### src/rtl/risc_controller_fsm_if.sv
// ---------------------------------------------------------------------------
// risc_controller_fsm_if
// Bundles the instruction-side inputs and the datapath control outputs of the
// RISC controller.
//   s        : start request (sampled in WAIT)
//   opcode   : instruction bits [15:13] (sampled in DECODE)
//   op       : instruction bits [12:11] (sampled in DECODE)
//   w        : controller idle in WAIT, ready for s
//   nsel     : one-hot register select (001=Rn, 010=Rd, 100=Rm)
//   vsel     : write-back select (00=C, 01=PC, 10=sximm8, 11=mdata)
//   write, loada, loadb, asel, bsel, loadc, loads : datapath strobes
//   state    : current controller state code (debug)
// Modports: master drives the instruction side, slave is the controller.
// ---------------------------------------------------------------------------
interface risc_controller_fsm_if;
   logic       s;
   logic [2:0] opcode;
   logic [1:0] op;
   logic       w;
   logic [2:0] nsel;
   logic [1:0] vsel;
   logic       write;
   logic       loada;
   logic       loadb;
   logic       asel;
   logic       bsel;
   logic       loadc;
   logic       loads;
   logic [2:0] state;

   modport master (
      output s, opcode, op,
      input  w, nsel, vsel, write, loada, loadb, asel, bsel, loadc, loads, state
   );

   modport slave (
      input  s, opcode, op,
      output w, nsel, vsel, write, loada, loadb, asel, bsel, loadc, loads, state
   );
endinterface

### src/rtl/risc_controller_fsm.sv
// ---------------------------------------------------------------------------
// risc_controller_fsm
// Moore controller sequencing a simple RISC datapath for MOV-immediate,
// MOV-register, ADD/AND/MVN and CMP instructions.
//   clk   : single clock, rising edge
//   reset : synchronous, active-low reset
//   bus   : risc_controller_fsm_if.slave (instruction inputs, control outputs)
// All outputs come straight from flops. The output flops are loaded with the
// decoding of the next state, so they always equal the decoding of the
// current state and never depend combinationally on s/opcode/op.
// ---------------------------------------------------------------------------
module risc_controller_fsm (
   input  logic                   clk,
   input  logic                   reset,
   risc_controller_fsm_if.slave   bus
);

   typedef enum logic [2:0] {
      S_WAIT      = 3'b000,
      S_DECODE    = 3'b001,
      S_WRITE_IMM = 3'b010,
      S_GETA      = 3'b011,
      S_GETB      = 3'b100,
      S_ALU       = 3'b101,
      S_MOVSH     = 3'b110,
      S_WRITE_REG = 3'b111
   } state_t;

   typedef enum logic [1:0] {
      CL_MOVIMM = 2'b00,
      CL_MOVREG = 2'b01,
      CL_ALU    = 2'b10,
      CL_CMP    = 2'b11
   } iclass_t;

   typedef struct packed {
      logic       w;
      logic [2:0] nsel;
      logic [1:0] vsel;
      logic       write;
      logic       loada;
      logic       loadb;
      logic       asel;
      logic       bsel;
      logic       loadc;
      logic       loads;
   } ctrl_t;

   state_t  state_r;
   state_t  next_state_s;
   iclass_t class_r;
   iclass_t class_next_s;
   ctrl_t   ctrl_r;
   ctrl_t   ctrl_next_s;

   // Control word for a state; anything not named for a state stays 0.
   function automatic ctrl_t ctrl_for(input state_t st, input iclass_t cl);
      ctrl_t c;
      c = ctrl_t'(13'd0);
      case (st)
         S_WAIT: begin
            c.w = 1'b1;
         end
         S_DECODE: begin
            c.w = 1'b0;
         end
         S_WRITE_IMM: begin
            c.nsel  = 3'b001;
            c.vsel  = 2'b10;
            c.write = 1'b1;
         end
         S_GETA: begin
            c.nsel  = 3'b001;
            c.loada = 1'b1;
         end
         S_GETB: begin
            c.nsel  = 3'b100;
            c.loadb = 1'b1;
         end
         S_ALU: begin
            c.loadc = 1'b1;
            c.loads = (cl == CL_CMP) ? 1'b1 : 1'b0;
         end
         S_MOVSH: begin
            c.asel  = 1'b1;
            c.loadc = 1'b1;
         end
         S_WRITE_REG: begin
            c.nsel  = 3'b010;
            c.vsel  = 2'b00;
            c.write = 1'b1;
         end
         default: begin
            c = ctrl_t'(13'd0);
         end
      endcase
      return c;
   endfunction

   // Next-state and instruction-class decode.
   always_comb begin
      next_state_s = S_WAIT;
      class_next_s = class_r;
      case (state_r)
         S_WAIT: begin
            if (bus.s) begin
               next_state_s = S_DECODE;
            end else begin
               next_state_s = S_WAIT;
            end
         end
         S_DECODE: begin
            // Undefined encodings fall back to WAIT and leave the class as is.
            case ({bus.opcode, bus.op})
               5'b110_10: begin
                  next_state_s = S_WRITE_IMM;
                  class_next_s = CL_MOVIMM;
               end
               5'b110_00: begin
                  next_state_s = S_GETB;
                  class_next_s = CL_MOVREG;
               end
               5'b101_01: begin
                  next_state_s = S_GETA;
                  class_next_s = CL_CMP;
               end
               5'b101_00, 5'b101_10, 5'b101_11: begin
                  next_state_s = S_GETA;
                  class_next_s = CL_ALU;
               end
               default: begin
                  next_state_s = S_WAIT;
                  class_next_s = class_r;
               end
            endcase
         end
         S_WRITE_IMM: begin
            next_state_s = S_WAIT;
         end
         S_GETA: begin
            next_state_s = S_GETB;
         end
         S_GETB: begin
            if (class_r == CL_MOVREG) begin
               next_state_s = S_MOVSH;
            end else begin
               next_state_s = S_ALU;
            end
         end
         S_ALU: begin
            if (class_r == CL_CMP) begin
               next_state_s = S_WAIT;
            end else begin
               next_state_s = S_WRITE_REG;
            end
         end
         S_MOVSH: begin
            next_state_s = S_WRITE_REG;
         end
         S_WRITE_REG: begin
            next_state_s = S_WAIT;
         end
         default: begin
            next_state_s = S_WAIT;
         end
      endcase
   end

   // Control word to be presented once the next state is entered.
   always_comb begin
      ctrl_next_s = ctrl_for(next_state_s, class_next_s);
   end

   // State, latched class and registered outputs; reset overrides everything.
   always_ff @(posedge clk) begin
      if (!reset) begin
         state_r <= S_WAIT;
         class_r <= CL_MOVIMM;
         ctrl_r  <= ctrl_for(S_WAIT, CL_MOVIMM);
      end else begin
         state_r <= next_state_s;
         class_r <= class_next_s;
         ctrl_r  <= ctrl_next_s;
      end
   end

   assign bus.w     = ctrl_r.w;
   assign bus.nsel  = ctrl_r.nsel;
   assign bus.vsel  = ctrl_r.vsel;
   assign bus.write = ctrl_r.write;
   assign bus.loada = ctrl_r.loada;
   assign bus.loadb = ctrl_r.loadb;
   assign bus.asel  = ctrl_r.asel;
   assign bus.bsel  = ctrl_r.bsel;
   assign bus.loadc = ctrl_r.loadc;
   assign bus.loads = ctrl_r.loads;
   assign bus.state = state_r;

endmodule
### src/flat_wrapper.sv
// flat-port wrapper written by rule: the top's interface ports become plain ports
module risc_controller_fsm_flat 
  (clk, reset, bus_s, bus_opcode, bus_op, bus_w, bus_nsel, bus_vsel, bus_write, bus_loada, bus_loadb, bus_asel, bus_bsel, bus_loadc, bus_loads, bus_state);
  risc_controller_fsm_if bus_i ();
  input  logic clk;
  input  logic reset;
  input wire logic [$bits(bus_i.s)-1:0] bus_s;
  input wire logic [$bits(bus_i.opcode)-1:0] bus_opcode;
  input wire logic [$bits(bus_i.op)-1:0] bus_op;
  output wire logic [$bits(bus_i.w)-1:0] bus_w;
  output wire logic [$bits(bus_i.nsel)-1:0] bus_nsel;
  output wire logic [$bits(bus_i.vsel)-1:0] bus_vsel;
  output wire logic [$bits(bus_i.write)-1:0] bus_write;
  output wire logic [$bits(bus_i.loada)-1:0] bus_loada;
  output wire logic [$bits(bus_i.loadb)-1:0] bus_loadb;
  output wire logic [$bits(bus_i.asel)-1:0] bus_asel;
  output wire logic [$bits(bus_i.bsel)-1:0] bus_bsel;
  output wire logic [$bits(bus_i.loadc)-1:0] bus_loadc;
  output wire logic [$bits(bus_i.loads)-1:0] bus_loads;
  output wire logic [$bits(bus_i.state)-1:0] bus_state;
  assign bus_i.s = bus_s;
  assign bus_i.opcode = bus_opcode;
  assign bus_i.op = bus_op;
  assign bus_w = bus_i.w;
  assign bus_nsel = bus_i.nsel;
  assign bus_vsel = bus_i.vsel;
  assign bus_write = bus_i.write;
  assign bus_loada = bus_i.loada;
  assign bus_loadb = bus_i.loadb;
  assign bus_asel = bus_i.asel;
  assign bus_bsel = bus_i.bsel;
  assign bus_loadc = bus_i.loadc;
  assign bus_loads = bus_i.loads;
  assign bus_state = bus_i.state;
  risc_controller_fsm u_core (.clk(clk), .reset(reset), .bus(bus_i));
endmodule
### config.mk
export PLATFORM = ihp-sg13g2
export DESIGN_NAME = risc_controller_fsm_flat
export DESIGN_NICKNAME = d
export VERILOG_FILES = /design/src/rtl/risc_controller_fsm_if.sv /design/src/rtl/risc_controller_fsm.sv /design/src/flat_wrapper.sv
export SDC_FILE = /design/constraint.sdc
export NUM_CORES = 1
export LEC_CHECK = 0
export BUFFER_PORTS_ARGS = -buffer_cell sg13g2_buf_1
export CAP_MARGIN = 20
export CORE_AREA = 30 30 93 96
export DETAILED_ROUTE_END_ITERATION = 10
export DIE_AREA = 0 0 123 126
export GPL_ROUTABILITY_DRIVEN = 1
export PLACE_DENSITY = 0.7
export SYNTH_ARGS = -nofsm -noshare
export SYNTH_HDL_FRONTEND = slang
export SYNTH_SLANG_ARGS = --single-unit
export TNS_END_PERCENT = 20
### constraint.sdc
create_clock -name clk -period 1.22 [get_ports clk]
set_input_delay 0.061 -clock clk [delete_from_list [all_inputs] [get_ports clk]]
set_output_delay 0.061 -clock clk [all_outputs]
set_load 0.05 [all_outputs]
==> metrics.yaml <==
timing:
  fin_hold_ws_ns: 0.123
  rsz0062_at_grt: "no"
  setup_tns_ns: 0
  layout_setup_ws_ns: 0.291
  fin_crit_sh_pct: 76.1
  fmax_mhz: 1080
  period_minus_slack_ns: 0.929
  clock_skew_ns: 0.00690
  finalSetupViolCount: 0
  slew_viol_final: 0
  maxSlewHeadroom_pct: 90.8
  drv_fanout: 0
  worst_pin_slew_ns: 0.231
  finalHoldViolCount: 0
synth:
  yosys_warnings: 1
  synth_compound_area_share_pct: 10.8
  syn_avg_cell_area_sq_um: 17.1
  yosys-top-cells-area: "dfrbpq_1 (56%), a21oi_1 (5.8%), nand2b_1 (3.9%)"
  synth_top_cell_by_area: "dfrbpq_1"
  synth_xor_area_share_pct: 0
  yosysUniqueCellTypes: 23
  synth_top_area_share_pct: 55.7
  yosys.area_share.simple_pct: 29.3
  synth_mux_area_share_pct: 0
  ys_seq_area_share_pct: 55.7
  synth.most_common_cell: "dfrbpq_1"
  synth_area_sq_um: 1410
  synth_cells: 82
  synth_seq_cells: 16
  ys_top_cells_by_count: "dfrbpq_1 (16), a21oi_1 (9), nor2_1 (7)"
  synth_flop_cell: "dfrbpq_1"
  synth_comb_area_leader: "simple AND/OR/NAND/NOR gates"
final_layout:
  seqCellArea_sq_um: 784
  fin_cells: 124
  area_growth_pct: 21.2
  layout-drive-gt1-share_pct: 8.87
  nNetsFinal: 134
  multi_input_area_sq_um: 564
  nFillCells: 253
  antenna_cells: 0
  fin_area_sq_um: 1700
grt:
  gr-usage-all-layers_pct: 2.60
  grt_overflow: 0
  grt_max_degree: 9
  antenna_found_initial: 0
  grt_pass1_vias: 638
  grt_pass1_wl_um: 4260
routing:
  postRouteAntennaNets: 0
  metal4_wirelength_um: 106
  drc_errors: 0
  routedWlPerCell_um: 21.8
  dr_total_vias: 640
  drt-initial-drc-count: 146
  top_layer: "Metal4"
  drt_pass1_iterations: 4
  drt-metal2-wl_um: 1440
  dr_wl_metal3_um: 1160
  drt-total-wl_um: 2710
  viasPerCell: 5.16
worst_setup_path:
  endpoint_kind: "flop"
  timing.rr.start: "u_core.bus.state[1]$_SDFF_PN0_"
  cp.required_ns: 1.28
  r2r_end: "u_core.bus.loads$_SDFF_PN0_"
  crit_path_max_incr_delay_ns: 0.21
  start_kind: "flop"
  rr_worst_depth: 5
  cp.arrival_ns: 0.99
  cp_max_fo: 5
  r2r_setup_slack_ns: 0.29
  startpoint: "u_core.bus.state[1]$_SDFF_PN0_"
  worstPathCellList: "nand2b_2, nor4_1, o21ai_1, nand3_1, and4_1"
  slowest_stage: "dfrbpq_1"
  critPathKind: "flop to flop"
floorplanning:
  coreArea_sq_um: 4010
  die_w_um: 123
  dieArea_sq_um: 15500
  num_tap_cells: 0
  die_h_um: 126
  io_pins: 24
  rows: 17
  start_util_pct: 35.1
placed_design:
  dpl-instance-area_sq_um: 1660
  placed_cells: 119
  post-dp-hpwl_um: 2280
  portBuffers: 21
  dp_slack_ns: 0.311
  gp_congestion: 0.502
worst_hold_path:
  hold_path_class: "input pin to flop"
  holdPathEnd: "u_core.class_r[0]$_SDFF_PN0_"
  hold_depth: 2
  holdCritStartpoint: "reset"
clocking:
  cts_sinks: 16
  cts_hold_buffers: 0
  clock_latency_ns: 0.18
  htreeDepth: 2
  numCtsBuffers: 5
  clk_path_buf_depth: 2
  cts_tree: "done"
  cts_resized: 0
  clkTransAtPathRegs_ns: 0.05
  postCtsSetupRepairBufs: 0
  clockRootBuffer: "buf_2"
power_and_ir_drop:
  switchingPower_uw: 161
  p_leak_nw: 149
  pwr-share-comb_pct: 7.6
  p_seq_share_pct: 73.4
  p_clk_share_pct: 18.9
  p_sw_share_pct: 16.4
  p_int_uw: 817
  powerDensity_nw_per_um2: 574
  ir_drop_v: 0.00157
status:
  status: "finished, final reports clean"
job:
  drv_cap: 0
[cells by family after synthesis]
kind of cell	Yosys count
AO/OA/AOI/OAI	16
AND/OR/NAND/NOR	44
other	2
buffers and inverters	4
flip-flops	16
[metrics by stage]
stage          util (%)  total power, mW
3_3_place_gp       41.4            0.800
5_1_grt            42.5             1.02
6_report           42.5            0.978
2_1_floorplan         -            0.785
4_1_cts            42.5            0.988
3_5_place_dp       41.4            0.801
[power by group through the flow]
| stage | Clock [mW] | Combinational (mW) | Sequential, mW |
|---|---|---|---|
| after floorplan | 0 | 0.0466 | 0.738 |
| after global placement | 0 | 0.0718 | 0.728 |
| after CTS | 0.197 | 0.0733 | 0.717 |
| after global routing | 0.217 | 0.0829 | 0.717 |
| final | 0.185 | 0.0745 | 0.718 |
| after detailed placement | 0 | 0.0729 | 0.728 |
[critical path: cells and delay by family, from the launching register on]
kind	cells	cell delay, ns
simple gates	4	0.49
compound gates	1	0.10
flops	1	0.21
[layout by cell type, fill, tap and decap left out, types with 2 or more instances in the layout]
cell / netlist / final
nor3_2: 2 / 2
nand2b_2: 2 / 2
nor2_1: 7 / 7
buf_2: 0 / 5
o21ai_1: 5 / 5
nor2b_1: 4 / 4
nor3_1: 5 / 5
nor4_1: 2 / 2
and2_1: 4 / 4
a21oi_1: 9 / 9
buf_1: 2 / 24
nand2_1: 6 / 6
tiehi: 1 / 16
nand2b_1: 6 / 6
dfrbpq_1: 16 / 16
tielo: 1 / 2
or2_1: 3 / 3
[worst max-delay path by stage]
stage	end	slack [ns]	depth (start not counted)
after floorplan	u_core.bus.loads$_SDFF_PN0_	0.15	6
after global placement	u_core.bus.write$_SDFF_PN0_	0.32	6
after detailed placement	u_core.bus.loads$_SDFF_PN0_	0.31	5
after CTS	u_core.bus.loads$_SDFF_PN0_	0.29	5
after global routing	u_core.bus.loads$_SDFF_PN0_	0.19	5
final	u_core.bus.loads$_SDFF_PN0_	0.29	5
[per-layer routing]
| layer | global-route usage [%] | vias to the layer above |
|---|---|---|
| Metal3 | 3.94 | 17 |
| Metal1 | - | 353 |
| Metal5 | 0 | - |
| Metal4 | 0 | 0 |
| Metal2 | 6.84 | 270 |
[sequential cells by signal, summed over array words and instances (netlist names)]
signal and flops:
u_core.bus.write 1, u_core.bus.vsel 1, u_core.bus.loads 1, u_core.bus.loadb 1, u_core.bus.loadc 1, u_core.bus.asel 1
u_core.bus.state 3, u_core.class_r 2, u_core.bus.w 1, u_core.bus.nsel 3, u_core.bus.loada 1
[cell type report]
class                      instances  area share, %
sequential                        16           46.0
multi-input combinational         60           33.1
timing repair buffer              24           10.2
tie                               18           7.67
clock buffer                       5           2.66
inverter                           1          0.319
Note: power is estimated with default switching activity, not from simulation.
